File: config.mk
export PLATFORM = ihp-sg13g2
export DESIGN_NAME = retire_trace_buffer
export DESIGN_NICKNAME = d
export VERILOG_FILES = /design/src/rtl/retire_trace_buffer.sv
export SDC_FILE = /design/constraint.sdc
export NUM_CORES = 1
export LEC_CHECK = 0
export BUFFER_PORTS_ARGS = -buffer_cell sg13g2_buf_2
export CAP_MARGIN = 20
export CORE_MARGIN = 20
export CORE_UTILIZATION = 45
export CTS_CLUSTER_SIZE = 8
export DETAILED_ROUTE_END_ITERATION = 7
export GPL_ROUTABILITY_DRIVEN = 1
export PLACE_DENSITY_LB_ADDON = 0.3
export SYNTH_ARGS = -nofsm -noshare
export SYNTH_HDL_FRONTEND = slang
export SYNTH_SLANG_ARGS = --single-unit
File: constraint.sdc
create_clock -name clk -period 1.6 [get_ports clk]
set_input_delay 0.24 -clock clk [delete_from_list [all_inputs] [get_ports clk]]
set_output_delay 0.24 -clock clk [all_outputs]
set_load 0.02 [all_outputs]
File: src/rtl/retire_trace_buffer.sv
// Retirement trace capture: classifies each retiring instruction into a typed, INUM-stamped record and queues it for a valid/ready consumer.
// Optional macro RETIRE_TRACE_NOP_FILTER_EN suppresses NOP records (they still consume an INUM).
module retire_trace_buffer #(
  parameter int DEPTH  = 16,
  parameter int PC_W   = 16,
  parameter int DATA_W = 16,
  parameter int REG_W  = 3,
  parameter int CNT_W  = 32
) (
  input  logic              clk,
  input  logic              rst,
  input  logic              ret_valid,
  input  logic [PC_W-1:0]   ret_pc,
  input  logic              ret_regwrite,
  input  logic [REG_W-1:0]  ret_wreg,
  input  logic [DATA_W-1:0] ret_wdata,
  input  logic              ret_memread,
  input  logic              ret_memwrite,
  input  logic [PC_W-1:0]   ret_maddr,
  input  logic [DATA_W-1:0] ret_mdata,
  input  logic              ret_halt,
  output logic              out_valid,
  input  logic              out_ready,
  output logic [2:0]        out_type,
  output logic [CNT_W-1:0]  out_inum,
  output logic [PC_W-1:0]   out_pc,
  output logic [REG_W-1:0]  out_reg,
  output logic [DATA_W-1:0] out_rval,
  output logic [PC_W-1:0]   out_addr,
  output logic [DATA_W-1:0] out_mval,
  output logic              halted,
  output logic              done,
  output logic              overflow,
  output logic [CNT_W-1:0]  drop_count,
  output logic [CNT_W-1:0]  cycle_count
);

  localparam int AW = $clog2(DEPTH);
  localparam logic [AW:0] FULL_CNT = (AW+1)'(DEPTH);

  localparam logic [2:0] T_NOP = 3'd0, T_REG = 3'd1, T_LOAD = 3'd2,
                         T_STORE = 3'd3, T_STU = 3'd4, T_HALT = 3'd5;

  localparam logic [1:0] S_RUN = 2'd0, S_HALTED = 2'd1, S_DRAINED = 2'd2;

  logic [1:0]        state_q, state_d;
  logic [AW-1:0]     wptr_q, wptr_d, rptr_q, rptr_d;
  logic [AW:0]       count_q, count_d;
  logic [CNT_W-1:0]  inum_q, inum_d, drop_q, drop_d, cycle_q, cycle_d;
  logic              ovf_q, ovf_d;

  logic [2:0]        type_mem [DEPTH];
  logic [CNT_W-1:0]  inum_mem [DEPTH];
  logic [PC_W-1:0]   pc_mem   [DEPTH];
  logic [REG_W-1:0]  reg_mem  [DEPTH];
  logic [DATA_W-1:0] rval_mem [DEPTH];
  logic [PC_W-1:0]   addr_mem [DEPTH];
  logic [DATA_W-1:0] mval_mem [DEPTH];

  logic [2:0]        rec_type;
  logic [REG_W-1:0]  rec_reg;
  logic [DATA_W-1:0] rec_rval, rec_mval;
  logic [PC_W-1:0]   rec_addr;
  logic              accept, filtered, push_req, push, pop, full, drop;

  // Fields that are meaningless for a record type are zeroed so the dumper can diff records directly.
  always_comb begin
    rec_type = T_NOP;
    rec_reg  = '0;
    rec_rval = '0;
    rec_addr = '0;
    rec_mval = '0;
    if (ret_regwrite && ret_memwrite) begin
      rec_type = T_STU;
      rec_reg  = ret_wreg;
      rec_rval = ret_wdata;
      rec_addr = ret_maddr;
      rec_mval = ret_mdata;
    end else if (ret_regwrite && ret_memread) begin
      rec_type = T_LOAD;
      rec_reg  = ret_wreg;
      rec_rval = ret_wdata;
      rec_addr = ret_maddr;
    end else if (ret_regwrite) begin
      rec_type = T_REG;
      rec_reg  = ret_wreg;
      rec_rval = ret_wdata;
    end else if (ret_halt) begin
      rec_type = T_HALT;
    end else if (ret_memwrite) begin
      rec_type = T_STORE;
      rec_addr = ret_maddr;
      rec_mval = ret_mdata;
    end
  end

`ifdef RETIRE_TRACE_NOP_FILTER_EN
  assign filtered = (rec_type == T_NOP);
`else
  assign filtered = 1'b0;
`endif

  assign accept    = ret_valid && (state_q == S_RUN);
  assign push_req  = accept && !filtered;
  assign out_valid = (count_q != '0);
  assign full      = (count_q == FULL_CNT);
  assign pop       = out_valid && out_ready;
  // A full FIFO still accepts a push when the head leaves in the same cycle.
  assign push      = push_req && (!full || pop);
  assign drop      = push_req && full && !pop;

  always_comb begin
    wptr_d  = push ? wptr_q + AW'(1) : wptr_q;
    rptr_d  = pop  ? rptr_q + AW'(1) : rptr_q;
    count_d = count_q + (AW+1)'(push) - (AW+1)'(pop);
    inum_d  = accept ? inum_q + CNT_W'(1) : inum_q;
    drop_d  = (drop && (drop_q != '1)) ? drop_q + CNT_W'(1) : drop_q;
    ovf_d   = ovf_q || drop;
    cycle_d = cycle_q + CNT_W'(1);
    state_d = state_q;
    case (state_q)
      S_RUN:    if (accept && ret_halt) state_d = S_HALTED;
      S_HALTED: if (count_d == '0) state_d = S_DRAINED;
      default:  state_d = state_q;
    endcase
  end

  always_ff @(posedge clk) begin
    if (rst) begin
      state_q <= S_RUN;
      wptr_q  <= '0;
      rptr_q  <= '0;
      count_q <= '0;
      inum_q  <= '0;
      drop_q  <= '0;
      ovf_q   <= 1'b0;
      cycle_q <= '0;
    end else begin
      state_q <= state_d;
      wptr_q  <= wptr_d;
      rptr_q  <= rptr_d;
      count_q <= count_d;
      inum_q  <= inum_d;
      drop_q  <= drop_d;
      ovf_q   <= ovf_d;
      cycle_q <= cycle_d;
    end
  end

  // Storage needs no reset: the payload is masked whenever the FIFO is empty.
  always_ff @(posedge clk) begin
    if (!rst && push) begin
      type_mem[wptr_q] <= rec_type;
      inum_mem[wptr_q] <= inum_q;
      pc_mem[wptr_q]   <= ret_pc;
      reg_mem[wptr_q]  <= rec_reg;
      rval_mem[wptr_q] <= rec_rval;
      addr_mem[wptr_q] <= rec_addr;
      mval_mem[wptr_q] <= rec_mval;
    end
  end

  assign out_type    = out_valid ? type_mem[rptr_q] : '0;
  assign out_inum    = out_valid ? inum_mem[rptr_q] : '0;
  assign out_pc      = out_valid ? pc_mem[rptr_q]   : '0;
  assign out_reg     = out_valid ? reg_mem[rptr_q]  : '0;
  assign out_rval    = out_valid ? rval_mem[rptr_q] : '0;
  assign out_addr    = out_valid ? addr_mem[rptr_q] : '0;
  assign out_mval    = out_valid ? mval_mem[rptr_q] : '0;
  assign halted      = (state_q != S_RUN);
  assign done        = (state_q == S_DRAINED);
  assign overflow    = ovf_q;
  assign drop_count  = drop_q;
  assign cycle_count = cycle_q;

endmodule

File: ihp-sg13g2_excerpts/config.mk
# From ihp-sg13g2/config.mk (excerpt)
# A value set with ?= is a default, which the design's own settings replace.
export DONT_USE_CELLS += \
sg13g2_lgcp_1 \
sg13g2_sighold \
sg13g2_slgcp_1 \
sg13g2_dfrbp_2
export MIN_ROUTING_LAYER    ?= Metal2
export MAX_ROUTING_LAYER    ?= Metal5
File: ihp-sg13g2_excerpts/tech.lef
# From ihp-sg13g2/lef/sg13g2_tech.lef (excerpt)
LAYER Metal2
  TYPE ROUTING ;
  DIRECTION VERTICAL ;
  PITCH 0.48 ;
  WIDTH 0.20 ;
END Metal2
LAYER Metal3
  TYPE ROUTING ;
  DIRECTION HORIZONTAL ;
  PITCH 0.42 ;
  WIDTH 0.20 ;
END Metal3
LAYER Metal4
  TYPE ROUTING ;
  DIRECTION VERTICAL ;
  PITCH 0.48 ;
  WIDTH 0.20 ;
END Metal4
LAYER Metal5
  TYPE ROUTING ;
  DIRECTION HORIZONTAL ;
  PITCH 0.42 ;
  WIDTH 0.20 ;
END Metal5
# From ihp-sg13g2/lef/sg13g2_stdcell.lef (excerpt)
SITE CoreSite
  CLASS CORE ;
  SIZE 0.48 BY 3.78 ;
END CoreSite
File: ihp-sg13g2_excerpts/setRC.tcl
# From ihp-sg13g2/setRC.tcl (excerpt)
# Resistance in kohm and capacitance in pF, per um of wire. Final timing uses extracted values instead.
set_layer_rc -layer Metal2 -resistance 2.53519E-03 -capacitance 1.69121E-04
set_layer_rc -layer Metal3 -resistance 1.54329E-03 -capacitance 1.82832E-04
set_layer_rc -layer Metal4 -resistance 6.31424E-04 -capacitance 1.66454E-04
set_layer_rc -layer Metal5 -resistance 6.84051E-04 -capacitance 8.57431E-05
set_wire_rc -signal -resistance 2.07259E-03 -capacitance 1.73072E-04
set_wire_rc -clock -resistance 2.48603E-03 -capacitance 1.44812E-04
File: ihp-sg13g2_excerpts/cells.lib
/* An excerpt, not the whole library; the values are those that the flow read. Cells: for some kinds
   of gate, the type with the most instances after synthesis of run 1. Some cells of the worst setup
   path after layout of run 1 are included. Delay tables are given for some arcs of that path, cut
   to the rows and columns near its slews and loads. The other tables are samples, cut to their
   first index points. Other cells, attributes and tables are omitted. */
/* ihp-sg13g2/lib/sg13g2_stdcell_typ_1p20V_25C.lib */
library (sg13g2_stdcell_typ_1p20V_25C) {
  delay_model : table_lookup;
  capacitive_load_unit (1,pf);
  leakage_power_unit : "1pW";
  time_unit : "1ns";
  voltage_unit : "1V";
  input_threshold_pct_fall : 50;
  input_threshold_pct_rise : 50;
  nom_temperature : 25;
  nom_voltage : 1.2;
  output_threshold_pct_fall : 50;
  output_threshold_pct_rise : 50;
  slew_lower_threshold_pct_fall : 20;
  slew_lower_threshold_pct_rise : 20;
  slew_upper_threshold_pct_fall : 80;
  slew_upper_threshold_pct_rise : 80;
  operating_conditions (sg13g2_stdcell_typ_1p20V_25C) {
    process : 1;
    temperature : 25;
    voltage : 1.2;
  }
  power_lut_template (POWER_7x7ds1) {
    variable_1 : input_transition_time;
    variable_2 : total_output_net_capacitance;
  }
  lu_table_template (TIMING_DELAY_7x7ds1) {
    variable_1 : input_net_transition;
    variable_2 : total_output_net_capacitance;
  }
  power_lut_template (passive_POWER_7x1ds1) {
    variable_1 : input_transition_time;
  }
  cell (sg13g2_and2_1) {
    area : 9.072;
    cell_leakage_power : 137.61;
    pin (X) {
      direction : "output";
      function : "(A*B)";
      max_capacitance : 0.3;
      timing () {
        related_pin : "A";
        timing_sense : positive_unate;
        timing_type : combinational;
        cell_fall (TIMING_DELAY_7x7ds1) {
          index_1 ("0.0186, 0.0966, 0.174");
          index_2 ("0.001, 0.0234");
          values ( \
            "0.0563805, 0.112298", \
            "0.0899375, 0.147249", \
            "0.110853, 0.169767" \
          );
        }
      }
    }
    pin (A) {
      direction : "input";
      capacitance : 0.00254256;
      rise_capacitance : 0.00254437;
      fall_capacitance : 0.00254074;
    }
    pin (B) {
      direction : "input";
      capacitance : 0.00253612;
      rise_capacitance : 0.0025895;
      fall_capacitance : 0.00248274;
    }
  }
  cell (sg13g2_buf_1) {
    area : 7.2576;
    cell_leakage_power : 110.317;
    pin (X) {
      direction : "output";
      function : "A";
      max_capacitance : 0.3;
    }
    pin (A) {
      direction : "input";
      capacitance : 0.00226339;
      rise_capacitance : 0.00229273;
      fall_capacitance : 0.00223405;
    }
  }
  cell (sg13g2_buf_16) {
    area : 45.36;
    pin (X) {
      direction : "output";
      function : "A";
      max_capacitance : 4.8;
      timing () {
        related_pin : "A";
        timing_sense : positive_unate;
        timing_type : combinational;
        cell_rise (TIMING_DELAY_7x7ds1) {
          index_1 ("0.0186, 0.0966");
          index_2 ("0.001, 0.3744");
          values ( \
            "0.0559696, 0.129942", \
            "0.09361, 0.168776" \
          );
        }
      }
    }
    pin (A) {
      direction : "input";
      capacitance : 0.0170499;
      rise_capacitance : 0.0173358;
      fall_capacitance : 0.016764;
    }
  }
  cell (sg13g2_buf_8) {
    area : 23.5872;
    pin (X) {
      direction : "output";
      function : "A";
      max_capacitance : 2.4;
      timing () {
        related_pin : "A";
        timing_sense : positive_unate;
        timing_type : combinational;
        cell_rise (TIMING_DELAY_7x7ds1) {
          index_1 ("0.0186, 0.0966, 0.174");
          index_2 ("0.001, 0.1872");
          values ( \
            "0.0558704, 0.128711", \
            "0.0936785, 0.167695", \
            "0.118276, 0.194256" \
          );
        }
      }
    }
    pin (A) {
      direction : "input";
      capacitance : 0.00856578;
      rise_capacitance : 0.00870885;
      fall_capacitance : 0.00842272;
    }
  }
  cell (sg13g2_dfrbpq_1) {
    area : 48.9888;
    cell_leakage_power : 510.516;
    pin (Q) {
      direction : "output";
      function : "IQ";
      max_capacitance : 0.3;
    }
    pin (CLK) {
      direction : "input";
      capacitance : 0.00276968;
      rise_capacitance : 0.00296935;
      fall_capacitance : 0.00253673;
      internal_power () {
        rise_power (passive_POWER_7x1ds1) {
          index_1 ("0.0186, 0.0966, 0.174");
          values ( \
            "0.0110468, 0.0106605, 0.0106869" \
          );
        }
      }
    }
    pin (D) {
      direction : "input";
      capacitance : 0.00141962;
      rise_capacitance : 0.00140953;
      fall_capacitance : 0.00142972;
    }
    pin (RESET_B) {
      direction : "input";
      capacitance : 0.00508666;
      rise_capacitance : 0.00509659;
      fall_capacitance : 0.00507838;
    }
    ff (IQ,IQN) {
      clear : "RESET_B'";
      clocked_on : "CLK";
      next_state : "D";
    }
  }
  cell (sg13g2_dfrbpq_2) {
    area : 50.8032;
    pin (Q) {
      direction : "output";
      function : "IQ";
      max_capacitance : 0.6;
      timing () {
        related_pin : "CLK";
        timing_sense : non_unate;
        timing_type : rising_edge;
        cell_rise (TIMING_DELAY_7x7ds1) {
          index_1 ("0.0186, 0.0966");
          index_2 ("0.001, 0.0468");
          values ( \
            "0.167479, 0.239245", \
            "0.205028, 0.276785" \
          );
        }
      }
    }
    pin (CLK) {
      direction : "input";
      capacitance : 0.00277906;
      rise_capacitance : 0.00297907;
      fall_capacitance : 0.00254571;
    }
    pin (D) {
      direction : "input";
      capacitance : 0.00142328;
      rise_capacitance : 0.00141333;
      fall_capacitance : 0.00143324;
    }
    pin (RESET_B) {
      direction : "input";
      capacitance : 0.00513072;
      rise_capacitance : 0.00514108;
      fall_capacitance : 0.00512209;
    }
    ff (IQ,IQN) {
      clear : "RESET_B'";
      clocked_on : "CLK";
      next_state : "D";
    }
  }
  cell (sg13g2_mux2_1) {
    area : 18.144;
    cell_leakage_power : 246.339;
    pin (X) {
      direction : "output";
      function : "(!S*A0)+(S*A1)";
      max_capacitance : 0.3;
      internal_power () {
        related_pin : "S";
        rise_power (POWER_7x7ds1) {
          index_1 ("0.0186, 0.0966, 0.174");
          index_2 ("0.001, 0.0234");
          values ( \
            "0.00907677, 0.00945737", \
            "0.00898543, 0.00934673", \
            "0.00895423, 0.00924473" \
          );
        }
      }
    }
    pin (A0) {
      direction : "input";
      capacitance : 0.00278055;
      rise_capacitance : 0.00282301;
      fall_capacitance : 0.00273808;
    }
    pin (A1) {
      direction : "input";
      capacitance : 0.00288461;
      rise_capacitance : 0.0029269;
      fall_capacitance : 0.00284232;
    }
    pin (S) {
      direction : "input";
      capacitance : 0.00505031;
      rise_capacitance : 0.00509659;
      fall_capacitance : 0.00500403;
    }
  }
  cell (sg13g2_mux4_1) {
    area : 38.1024;
    pin (X) {
      direction : "output";
      function : "(A0*(!S0*!S1))+(A1*(S0*!S1))+(A2*(!S0*S1))+(A3*(S0*S1))";
      max_capacitance : 0.3;
      timing () {
        related_pin : "A3";
        timing_sense : positive_unate;
        timing_type : combinational;
        cell_fall (TIMING_DELAY_7x7ds1) {
          index_1 ("0.0186, 0.0966");
          index_2 ("0.0234, 0.039, 0.0648");
          values ( \
            "0.252591, 0.292632, 0.35304", \
            "0.283032, 0.323331, 0.383775" \
          );
        }
      }
    }
    pin (A0) {
      direction : "input";
      capacitance : 0.0027824;
      rise_capacitance : 0.00282588;
      fall_capacitance : 0.00273892;
    }
    pin (A1) {
      direction : "input";
      capacitance : 0.00275974;
      rise_capacitance : 0.00280055;
      fall_capacitance : 0.00271894;
    }
    pin (A2) {
      direction : "input";
      capacitance : 0.00278105;
      rise_capacitance : 0.0028228;
      fall_capacitance : 0.0027393;
    }
    pin (A3) {
      direction : "input";
      capacitance : 0.00284281;
      rise_capacitance : 0.00288339;
      fall_capacitance : 0.00280222;
    }
    pin (S0) {
      direction : "input";
      capacitance : 0.00824878;
      rise_capacitance : 0.00983066;
      fall_capacitance : 0.0066669;
    }
    pin (S1) {
      direction : "input";
      capacitance : 0.00501805;
      rise_capacitance : 0.0050733;
      fall_capacitance : 0.0049628;
    }
  }
  cell (sg13g2_nor2_1) {
    area : 7.2576;
    cell_leakage_power : 82.9235;
    pin (Y) {
      direction : "output";
      function : "!(A+B)";
      max_capacitance : 0.3;
    }
    pin (A) {
      direction : "input";
      capacitance : 0.00304068;
      rise_capacitance : 0.00301218;
      fall_capacitance : 0.00306918;
    }
    pin (B) {
      direction : "input";
      capacitance : 0.00291906;
      rise_capacitance : 0.00299277;
      fall_capacitance : 0.00284534;
    }
  }
}
The excerpt's cells in the synthesized netlist of run 1
instances and area
  library cell      number  total area (sq um)
  dfrbpq_1          1748    85632.4
  mux2_1            1655    30028.3
  mux4_1            510     19432.2
  buf_1             297     2155.5
  and2_1            167     1515.0
  buf_8             106     2500.2
  nor2_1            100     725.8
  buf_16            28      1270.1
  other types (28)  593     6568.0
  all cells         5204    149827.6

Worst setup path after layout of run 1, arc by arc
Loads are pin plus wire capacitance. Wire resistance can move a delay away from a plain table lookup.

launch
  path type = register -> output
  clock arrival at the launching flip-flop = 0.4447 ns

arcs
  library cell  arc     transitions  input wire delay (ns)  input slew (ns)  fanout  load capacitance (pF)  cell delay (ns)
  dfrbpq_2      CLK->Q  rise->rise   0.0000                 0.0248           2       0.0294                 0.2147
  buf_16        A->X    rise->rise   0.0003                 0.0706           5       0.1129                 0.1022
  buf_8         A->X    rise->rise   0.0032                 0.0426           8       0.1416                 0.1201
  buf_8         A->X    rise->rise   0.0006                 0.0828           4       0.0557                 0.1081
  mux4_1        S0->X   rise->fall   0.0006                 0.0418           1       0.0064                 0.2260
  mux4_1        A3->X   fall->fall   0.0000                 0.0471           1       0.0406                 0.3066
  and2_1        A->X    fall->fall   0.0026                 0.1465           1       0.0056                 0.1155
  buf_2         A->X    fall->fall   0.0001                 0.0314           1       0.0246                 0.0986

at the end point
  arrival time = 1.7445 ns
  required time = 1.3600 ns
  setup slack = -0.3845 ns

==> key figures, run 1 <==
Critical path
  • Highest-delay cell along the critical path: mux4_1
  • Slowest cell delay on critical path: 0.31 ns
  • Crit path max-delay family: multiplexers
  • WS Path Type: flip-flop to output pin
  • Worst Path Arrival: 1.74 ns
  • CP Capture Type: output pin
  • Worst path cell trace: buf_16 -> buf_8 -> buf_8 -> mux4_1 -> mux4_1 -> and2_1 -> buf_2
  • Max FO, Critical Path: 8
  • Buffers plus inverters on the worst setup path: 4
  • Worst Path Required: 1.36 ns
  • Crit path launch type: flip-flop

Timing
  • Slew HR: 0.842
  • FMAX: 504 MHz
  • Fin. Hold Viols: 0
  • Crit share post-route: 1.24
  • RSZ-0062 raised after global routing: yes
  • Slew Limit Fails: 0
  • Crit path time final: 1.98 ns
  • Hold WS: 0.169 ns
  • Clock skew: 0.0114 ns
  • Max-fanout violation count: 1
  • Slew @ Worst Pin: 0.397 ns
  • Final setup violation count: 102
  • Setup ws final: -0.384 ns
  • Setup tns final: -31.66 ns

Clocking
  • Inserted Clock Buffers: 268
  • CTS tree: done
  • # H-tree levels: 5
  • Clock Sink Count: 1748
  • Worst-case clock buffer depth: 4
  • Clk root buf: buf_16
  • Clock-pin slew on the worst setup and hold paths: 0.02 ns
  • Skew-Pair Late Insertion Delay: 0.46 ns

Cells and area
  • Non-Filler Instances: 7880
  • Ratio of cells with drive above 1 in the final layout: 0.154
  • Most common cell after layout, fill and taps aside: tiehi
  • Leading cell types in the layout, fill and taps excluded: tiehi, dfrbpq_1, mux2_1
  • Layout area overhead: 25.1%
  • Nets: 7951
  • Fillers: 15600
  • Antenna cells: 0
  • Post-Route Utilization: 0.569
  • Final non-filler cell area: 187000 um^2

Pwr
  • Pwr dens: 612 nW/um^2
  • Pwr Total: 115 mW
  • Leakage Power: 10500 nW
  • VDD IR max: 14.2 mV

Synth
  • Cell variety after synth: 36
  • Post-synth top area cell: dfrbpq_1
  • #FFs+latches synth: 1748
  • Main area contributors after synthesis: dfrbpq_1, mux2_1, mux4_1, buf_8, buf_1
  • Warnings, synthesis: 1
  • Share of the synthesized area in the top cell type: 0.572
  • Cell area after synthesis: 150000 um^2
  • Avg Inst Size Synth: 28.8 um^2
  • Cells after synthesis: 5204
  • Share of the yosys chip area belonging to registers: 0.572

Global routing
  • Pin count of the biggest net entering global routing: 17
  • Vias in the first global route: 52000
  • Grt ovf: 0
  • Initial antenna violation count: 1
  • Global-route wire length before repair: 416000 um
  • Total GRT Usage: 0.0932

Detailed routing
  • DRT antenna net count: 0
  • Pre-Repair DR Iteration Count: 5
  • DR vias: 46600
  • Remaining DRCs: 0
  • WL per Instance: 35.7 um
  • First DRT Iteration DRCs: 1805
  • Vias per inst: 5.91
  • Routed WL: 281000 um

Floorplan
  • # rows: 151
  • Die W: 617 um
  • Die Ht: 617 um
  • Tap cells: 0
  • Full die area: 381000 um^2
  • Top Ports: 245
  • Starting density of the core: 0.455
  • Core area: 329000 um^2

Hold path
  • Hold WC Path Type: input port to flip-flop

Placement
  • Placed Area: 170000 um^2
  • Worst slack at placement: -0.0759 ns
  • Gpl congestion: 0.480
  • Port Buf Inserts: 244
  • Final HPWL DP: 211000 um
  • Placed cell count: 7514

Run status
  • Violated checks: max-fanout violations, negative setup slack
  • Status: finished with violations

Run
  • Max_cap viols: 0
-- path summary, 6_finish.rpt --
check	startpoint	endpoint	slack [ns]	cells past startpoint
hold reg to reg	overflow	overflow	0.29	2
hold / removal	ret_maddr[0]	addr_mem[1][0]	0.17	3
setup reg to reg	count_q[1]	mval_mem[8][13]	0.06	9
setup / recovery	flip-flop	out_inum[31]	-0.38	7
-- synthesized netlist by cell type --
| master | n |
|---|---|
| nor2b_1 | 23 |
| and4_1 | 12 |
| tiehi | 1 |
| nand2_1 | 49 |
| nor2_1 | 100 |
| xnor2_1 | 19 |
| nor4_1 | 7 |
| xor2_1 | 40 |
| buf_1 | 297 |
| nand2b_1 | 7 |
| or2_1 | 4 |
| nand3_1 | 46 |
| inv_1 | 21 |
| a21oi_1 | 32 |
| buf_16 | 28 |
| nor2_2 | 2 |
| a22oi_1 | 3 |
| nor4_2 | 11 |
| mux2_1 | 1655 |
| a221oi_1 | 1 |
| a21o_1 | 1 |
| dfrbpq_1 | 1748 |
| buf_2 | 94 |
| buf_4 | 111 |
| nor2b_2 | 1 |
| mux4_1 | 510 |
| buf_8 | 106 |
| or3_1 | 17 |
| nand4_1 | 28 |
| o21ai_1 | 27 |
| and2_1 | 167 |
| and3_1 | 9 |
| nand3b_1 | 3 |
| or4_1 | 5 |
| nor3_2 | 1 |
| nor3_1 | 18 |
-- kinds of logic (layout without fill, tap and decap cells) --
group | Yosys count | count (layout) | synth area share
xor gates and xnor gates | 59 | 59 | 0.00572
other | 1 | 1748 | 0.0000484
muxes | 2165 | 2165 | 0.330
buffers and inverters | 657 | 1586 | 0.0568
DFF | 1748 | 1748 | 0.572
AOI/OAI and AO/OA | 64 | 64 | 0.00397
and+or+nand+nor | 510 | 510 | 0.0318
-- worst reg2reg max path, stage by stage (launching register included) --
cell	delay, ns
dfrbpq_1	0.18
nor4_2	0.16
and2_2	0.22
nor4_2	0.08
buf_2	0.10
nand2_1	0.07
buf_4	0.15
buf_8	0.12
buf_4	0.15
mux2_1	0.18
-- routing by layer --
metal | GRT usage | up-vias | wire (um)
Metal1 | - | 24600 | -
Metal2 | 0.222 | 21700 | 152000
Metal3 | 0.156 | 342 | 127000
Metal4 | 0.000677 | 2 | 2450
Metal5 | 0 | - | 0
-- power breakdown --
part           total [mW]  internal, mW  switching [mW]
logic                13.2          7.46            5.74
registers            63.6          62.7           0.885
clock network        38.0          24.8            13.2
-- final cells by class --
| class | count | area, um^2 | share of cell area |
|---|---|---|---|
| Sequential cell | 1748 | 85600 | 0.457 |
| Multi-Input combinational cell | 2798 | 55800 | 0.298 |
| Timing Repair Buffer | 1291 | 20800 | 0.111 |
| Tie cell | 1748 | 12700 | 0.0677 |
| Clock buffer | 273 | 12400 | 0.0661 |
| Inverter | 21 | 114 | 0.000610 |
| Clock inverter | 1 | 10.9 | 0.0000581 |
-- what timing repair did --
action | CTS | global route
pin swaps | 60 | 27
cloned | 0 | 0
resized for setup | 223 | 94
setup buffers | 25 | 23
setup endpoints to repair | 111 | 285
hold buffers | 49 | 0
endpoints found under the hold margin | 188 | 0
-- registers in the layout (all words and copies together) (netlist names), named ones only --
| signal | count |
|---|---|
| type_mem | 48 |
| reg_mem | 48 |
| rval_mem | 256 |
| overflow | 1 |
| pc_mem | 256 |
| inum_mem | 512 |
| state_q | 2 |
| count_q | 5 |
| rptr_q | 4 |
| cycle_count | 32 |
| mval_mem | 256 |
| inum_q | 32 |
| wptr_q | 4 |
| drop_count | 32 |
| addr_mem | 256 |
(Power assumes the default switching activity.)
==> run 2, diff against run 1 <==
PLACE_DENSITY = 0.63   (was not set)
PLACE_DENSITY_LB_ADDON = not set   (was 0.3)
REMOVE_ABC_BUFFERS = 1   (was not set)
==> run 2 against run 1 <==
  * Worst hold slack worse by 0.0017 ns
  * Critical path type unchanged
  * The flow still finishes with violations (max-fanout violations, negative setup slack)
  * Final area up 0.83%
  * Fmax down 0.46%
  * Cell count up 0.53%
==> key figures, run 2 (synthesis gave the netlist of run 1 again) <==
Run status
  • Status: finished with violations
  • Violated checks: max-fanout violations, negative setup slack

Timing
  • Final setup violation count: 103 (+0.98%)
  • Fin. Hold Viols: 0 (unchanged)
  • Slew HR: 0.874 (+0.0321)
  • Slew @ Worst Pin: 0.317 ns (-0.0805 ns)
  • Setup ws final: -0.394 ns (-0.00927 ns)
  • RSZ-0062 raised after global routing: yes
  • Max-fanout violation count: 1 (unchanged)
  • Crit path time final: 1.99 ns (+0.00927 ns)
  • Slew Limit Fails: 0 (unchanged)
  • Crit share post-route: 1.25 (+0.00580)
  • FMAX: 502 MHz (-0.46%)
  • Clock skew: 0.0166 ns (+0.00525 ns)

Clocking
  • Clk root buf: buf_16
  • Clock Sink Count: 1748 (unchanged)
  • CTS tree: done
  • # H-tree levels: 5 (unchanged)
  • Worst-case clock buffer depth: 4 (unchanged)
  • Clock-pin slew on the worst setup and hold paths: 0.03 ns (about the same)
  • Inserted Clock Buffers: 268 (unchanged)
  • Skew-Pair Late Insertion Delay: 0.46 ns (about the same)

Detailed routing
  • Remaining DRCs: 0 (unchanged)
  • DR vias: 46400 (-0.50%)
  • First DRT Iteration DRCs: 1587 (-12%)
  • DR WL Metal4: 1070 um (-56%)
  • WL per Instance: 36.2 um (+1.4%)
  • Pre-Repair DR Iteration Count: 5 (unchanged)
  • DRT antenna net count: 0 (unchanged)
  • WL Metal2: 148000 um (-3.0%)
  • Routed WL: 287000 um (+1.9%)
  • Vias per inst: 5.85 (-1.0%)
  • Metal3 wire length: 138000 um (+8.8%)

Floorplan
  • Top Ports: 245 (unchanged)
  • Die Ht: 617 um (unchanged)
  • Core area: 329000 um^2 (unchanged)
  • Die W: 617 um (unchanged)
  • Starting density of the core: 0.455 (unchanged)
  • Tap cells: 0 (unchanged)
  • Full die area: 381000 um^2 (unchanged)
  • # rows: 151 (unchanged)

Global routing
  • Grt ovf: 0 (unchanged)
  • Initial antenna violation count: 0 (-1)
  • Total GRT Usage: 0.0948 (+0.00154)
  • Global-route wire length before repair: 419000 um (+0.80%)
  • Pin count of the biggest net entering global routing: 17 (unchanged)
  • Vias in the first global route: 52200 (+0.30%)

Cells and area
  • Largest Register: inum_mem
  • Leading cell types in the layout, fill and taps excluded: tiehi, dfrbpq_1, mux2_1
  • Post-Route Utilization: 0.574 (+0.00470)
  • Nets: 7992 (+0.52%)
  • Ratio of cells with drive above 1 in the final layout: 0.155 (+0.000953)
  • Most common cell after layout, fill and taps aside: tiehi
  • Layout area overhead: 26.1%
  • Antenna cells: 0 (unchanged)
  • Max reg flops: 512 (unchanged)

Critical path
  • FF-to-FF Start: count_q[2]
  • R2R depth: 8 (-1)
  • R2R setup slack: 0.04 ns (-0.02 ns)
  • Crit path launch type: flip-flop
  • FF-to-FF End: drop_count[18]
  • Worst Path Arrival: 1.75 ns (about the same)
  • WS Path Type: flip-flop to output pin
  • Crit path max-delay family: multiplexers
  • Worst path cell trace: buf_16 -> buf_16 -> buf_2 -> buf_8 -> mux4_1 -> mux4_1 -> and2_1 -> buf_8
  • CP Capture Type: output pin
  • Worst Path Required: 1.36 ns (about the same)
  • Slowest cell delay on critical path: 0.26 ns (-0.05 ns)
  • Highest-delay cell along the critical path: mux4_1
  • Buffers plus inverters on the worst setup path: 5 (+1)
  • Max FO, Critical Path: 8 (unchanged)

Pwr
  • Flop pwr share: 0.547 (-0.007)
  • Pwr dens: 615 nW/um^2 (+0.46%)
  • Net Switching: 20.0 mW (+1.1%)
  • Pwr Total: 116 mW (+1.3%)
  • Clk pwr share: 0.327 (-0.004)
  • VDD IR max: 12.3 mV (-13%)
  • Logic pwr share: 0.126 (+0.011)
  • Switching Share: 0.172 (-0.000358)
  • Leakage Power: 10400 nW (-0.45%)
  • Internal power: 96.2 mW (+1.3%)

Hold path
  • Hold Path Origin: ret_maddr[14]
  • Hold path depth: 3 (unchanged)
  • Hold WC Path Type: input port to flip-flop
  • Min-Delay Endpoint: addr_mem[11][14]

Placement
  • Port Buf Inserts: 244 (unchanged)
  • Final HPWL DP: 211000 um (about the same)
  • Gpl congestion: 0.493 (+2.6%)

Run
  • Max_cap viols: 0 (unchanged)
-- run 2: changes by cell type in the layout (fill, tap and decap cells not counted), sizes merged --
cell,before,now
buf,1515,1552
dlygate4sd3,49,53
inv,22,23
-- run 2: final cells by class --
class	count	area (um^2)
clock buffers	273	12400
clock inverters	2	14.5
fillers	15600	140000
inverters	21	116
multi-input cells	2798	55800
flip-flops and latches	1748	85600
tie cells	1748	12700
repair buffers	1332	22300
-- run 2: what timing repair did --
item,4_1_cts,5_1_grt
hold buffers,46,7
pin swaps,35,64
gates resized for setup,259,252
endpoints found under the setup margin,192,281
setup buffers,24,83
endpoints found under the hold margin,190,20
-- run 2: worst max-delay path by stage --
stage | from | endpoint | depth (start not counted)
3_5_place_dp | out_ready | rval_mem[14][14] | 10
4_1_cts | flip-flop | out_inum[19] | 7
6_report | flip-flop | out_inum[6] | 8
5_1_grt | flip-flop | out_reg[2] | 8
3_3_place_gp | ret_memwrite | addr_mem[8][7] | 8
2_1_floorplan | flip-flop | out_addr[0] | 3
-- run 2: tightest hold or removal path: stages --
cell,delay (ns)
buf_2,0.06
and2_1,0.14
mux2_1,0.14
-- run 2: power by group through the flow --
stage	Combinational, mW	Clock [mW]	Sequential (mW)
floorplan	9.40	0	64.0
global placement	11.8	0	64.0
detailed placement	11.9	0	64.0
CTS	13.9	38.4	63.5
global route	15.7	39.9	63.7
finish	14.6	38.0	63.5
-- run 2: per-layer routing --
metal / share of wire / vias to the layer above / global-route usage
Metal1: - / 24700 / -
Metal2: 0.51 / 21400 / 0.213
Metal3: 0.48 / 221 / 0.170
Metal4: 0.0037 / 0 / 0.0000644
Metal5: 0 / - / 0
-- run 2: metrics by stage --
stage               std cells  worst slack [ns]  setup TNS (ns)  cell area (um^2)  hold slack [ns]
finish                   7922            -0.394          -34.67            189000            0.167
global route             7922            -0.624          -59.49            189000          0.00132
CTS                      7842            -0.551          -50.80            185000       0.00000777
detailed placement       7497            -0.416          -23.68            169000            0.292
global placement         7496            -0.141          -13.68            169000            0.286
floorplan                6315            -12.09        -4732.69            154000            0.293
==> run 3, diff against run 2 <==
TNS_END_PERCENT = 5   (was not set)
==> run 3 against run 2 <==
  * The run still ends with max-fanout violations, negative setup slack unresolved
  * Fmax increased by 0.29%
  * Power decreased by 0.99%
  * Worst setup slack improved by 0.0058 ns
  * Non-clock buffer count decreased by 50
  * Die area unchanged
  * Wire length decreased by 0.43%
  * Critical path depth increased by 1
  * Combinational power decreased by 8%
  * Cell count decreased by 0.63%
  * First-iteration DRC count decreased by 1.0%
  * Critical path type unchanged
  * Critical endpoint is now out_addr[9]
  * Largest power group unchanged
  * Highest routed layer is now Metal5
==> key figures, run 3 (synthesis gave the netlist of run 1 again) <==
Run status
  • Status: finished with violations
  • Violated checks: max-fanout violations, negative setup slack

Detailed routing
  • Routed WL: 286000 um (-0.43%)
  • WL per Instance: 36.3 um (+0.20%)
  • DRT antenna net count: 0 (unchanged)
  • First DRT Iteration DRCs: 1571 (-1.0%)
  • DR WL Metal4: 1220 um (+14%)
  • Remaining DRCs: 0 (unchanged)
  • DR vias: 46100 (-0.56%)
  • Metal3 wire length: 138000 um (-0.17%)
  • Vias per inst: 5.86 (about the same)
  • WL Metal2: 146000 um (-0.78%)
  • Pre-Repair DR Iteration Count: 6 (+1)

Timing
  • Setup ws final: -0.388 ns (+0.00579 ns)
  • Setup tns final: -38.21 ns (-3.54 ns)
  • RSZ-0062 raised after global routing: yes
  • Slew @ Worst Pin: 0.310 ns (-0.00703 ns)
  • Crit path time final: 1.99 ns (-0.00579 ns)
  • Hold WS: 0.161 ns (-0.00537 ns)
  • Clock skew: 0.0161 ns (-0.000575 ns)
  • Slew HR: 0.877 (+0.00280)
  • Max-fanout violation count: 1 (unchanged)
  • Crit share post-route: 1.24 (-0.00362)
  • Slew Limit Fails: 0 (unchanged)
  • Final setup violation count: 130 (+26%)
  • Fin. Hold Viols: 0 (unchanged)
  • FMAX: 503 MHz (+0.29%)

Global routing
  • Global-route wire length before repair: 418000 um (-0.26%)
  • Grt ovf: 0 (unchanged)
  • Pin count of the biggest net entering global routing: 17 (unchanged)
  • Total GRT Usage: 0.0946 (-0.000222)
  • Initial antenna violation count: 0 (unchanged)
  • Vias in the first global route: 52100 (-0.16%)

Cells and area
  • Max reg flops: 512 (unchanged)
  • Most common cell after layout, fill and taps aside: tiehi
  • Post-Route Utilization: 0.565 (-0.00884)
  • Nets: 7942 (-0.63%)
  • Final non-filler cell area: 186000 um^2 (-1.5%)
  • Ratio of cells with drive above 1 in the final layout: 0.151 (-0.00385)
  • Leading cell types in the layout, fill and taps excluded: tiehi, dfrbpq_1, mux2_1
  • Antenna cells: 0 (unchanged)
  • Largest Register: inum_mem
  • Layout area overhead: 24.1%

Pwr
  • Leakage Power: 10500 nW (+0.78%)
  • Pwr dens: 619 nW/um^2 (+0.55%)
  • VDD IR max: 12.3 mV (unchanged)
  • Pwr Total: 115 mW (-0.99%)

Placement
  • Placed Area: 169000 um^2 (unchanged)
  • Port Buf Inserts: 244 (unchanged)
  • Final HPWL DP: 211000 um (unchanged)
  • Gpl congestion: 0.493 (unchanged)

Critical path
  • WS Path Type: flip-flop to output pin
  • Max FO, Critical Path: 8 (unchanged)
  • CP dominant cell by count: buf_16
  • Crit path launch type: flip-flop
  • Buffers plus inverters on the worst setup path: 6 (+1)
  • Worst Path Arrival: 1.75 ns (about the same)
  • FF-to-FF Start: count_q[1]
  • Worst path cell trace: buf_16 -> buf_16 -> buf_16 -> buf_16 -> buf_16 -> mux4_1 -> mux4_1 -> and2_1 -> buf_2
  • Highest-delay cell along the critical path: dfrbpq_2
  • Slowest cell delay on critical path: 0.23 ns (-0.03 ns)
  • Crit path max-delay family: buffers and inverters
  • Worst Path Required: 1.36 ns (about the same)
  • CP Capture Type: output pin

Floorplan
  • Core area: 329000 um^2 (unchanged)
  • Die Ht: 617 um (unchanged)
  • Tap cells: 0 (unchanged)
  • Full die area: 381000 um^2 (unchanged)
  • Top Ports: 245 (unchanged)
  • Starting density of the core: 0.455 (unchanged)
  • # rows: 151 (unchanged)
  • Die W: 617 um (unchanged)

Clocking
  • CTS tree: done
  • Inserted Clock Buffers: 268 (unchanged)
  • Worst-case clock buffer depth: 4 (unchanged)
  • Clock-pin slew on the worst setup and hold paths: 0.02 ns (about the same)
  • # H-tree levels: 5 (unchanged)
  • Clk root buf: buf_16
  • Skew-Pair Late Insertion Delay: 0.46 ns (about the same)
  • Clock Sink Count: 1748 (unchanged)

Hold path
  • Hold Path Origin: ret_maddr[14]
  • Hold WC Path Type: input port to flip-flop

Run
  • Max_cap viols: 0 (unchanged)
==> run 3: worst reg2reg max path, stage by stage (launching register included) <==
cell and delay, ns:
dfrbpq_1 0.18, nor4_2 0.16, buf_2 0.12, buf_1 0.07, buf_1 0.06, buf_1 0.06
buf_1 0.06, buf_1 0.06, buf_1 0.07, buf_2 0.08, buf_8 0.07, nand4_1 0.19
nor4_2 0.22, and4_1 0.21, mux2_1 0.16
==> run 3: what timing repair did <==
action | in CTS | in global routing
cloned | 0 | 0
pin swaps | 23 | 52
setup buffers | 4 | 43
gates resized for setup | 178 | 145
endpoints found under the hold margin | 190 | 20
hold buffers | 46 | 7
endpoints found under the setup margin | 192 | 293
==> run 3: report_power, final <==
group,switching [mW],total [mW],internal (mW)
combinational,5.74,13.5,7.74
clock,13.2,38.0,24.8
sequential,0.871,63.5,62.7
==> run 3: worst paths after layout <==
path	endpoint	slack, ns	cells after the start
setup reg to reg	drop_count[23]	-0.29	14
hold reg to reg	overflow	0.29	2
hold / removal	addr_mem[11][14]	0.16	3
setup / recovery	out_addr[9]	-0.39	9
==> run 3: final cells by class <==
| class | instances | area (um^2) |
|---|---|---|
| sequential | 1748 | 85600 |
| clock inverter | 2 | 14.5 |
| fill | 15800 | 143000 |
| timing repair buffer | 1282 | 19300 |
| inverter | 21 | 116 |
| tie | 1748 | 12700 |
| multi-input combinational | 2798 | 55800 |
| clock buffer | 273 | 12400 |
==> run 3: through the flow <==
stage / worst slack [ns] / cells
after global routing: -0.615 / 7872
final: -0.388 / 7872
after global placement: -0.141 / 7496
after CTS: -0.551 / 7822
after detailed placement: -0.416 / 7497
after floorplan: -12.09 / 6315
==> run 3: routing by layer <==
layer / part of all wire / up-vias / global-route usage
Metal3: 0.48 / 208 / 0.170
Metal2: 0.51 / 21300 / 0.212
Metal5: 0.000032 / - / 0
Metal1: - / 24600 / -
Metal4: 0.0043 / 5 / 0.0000644
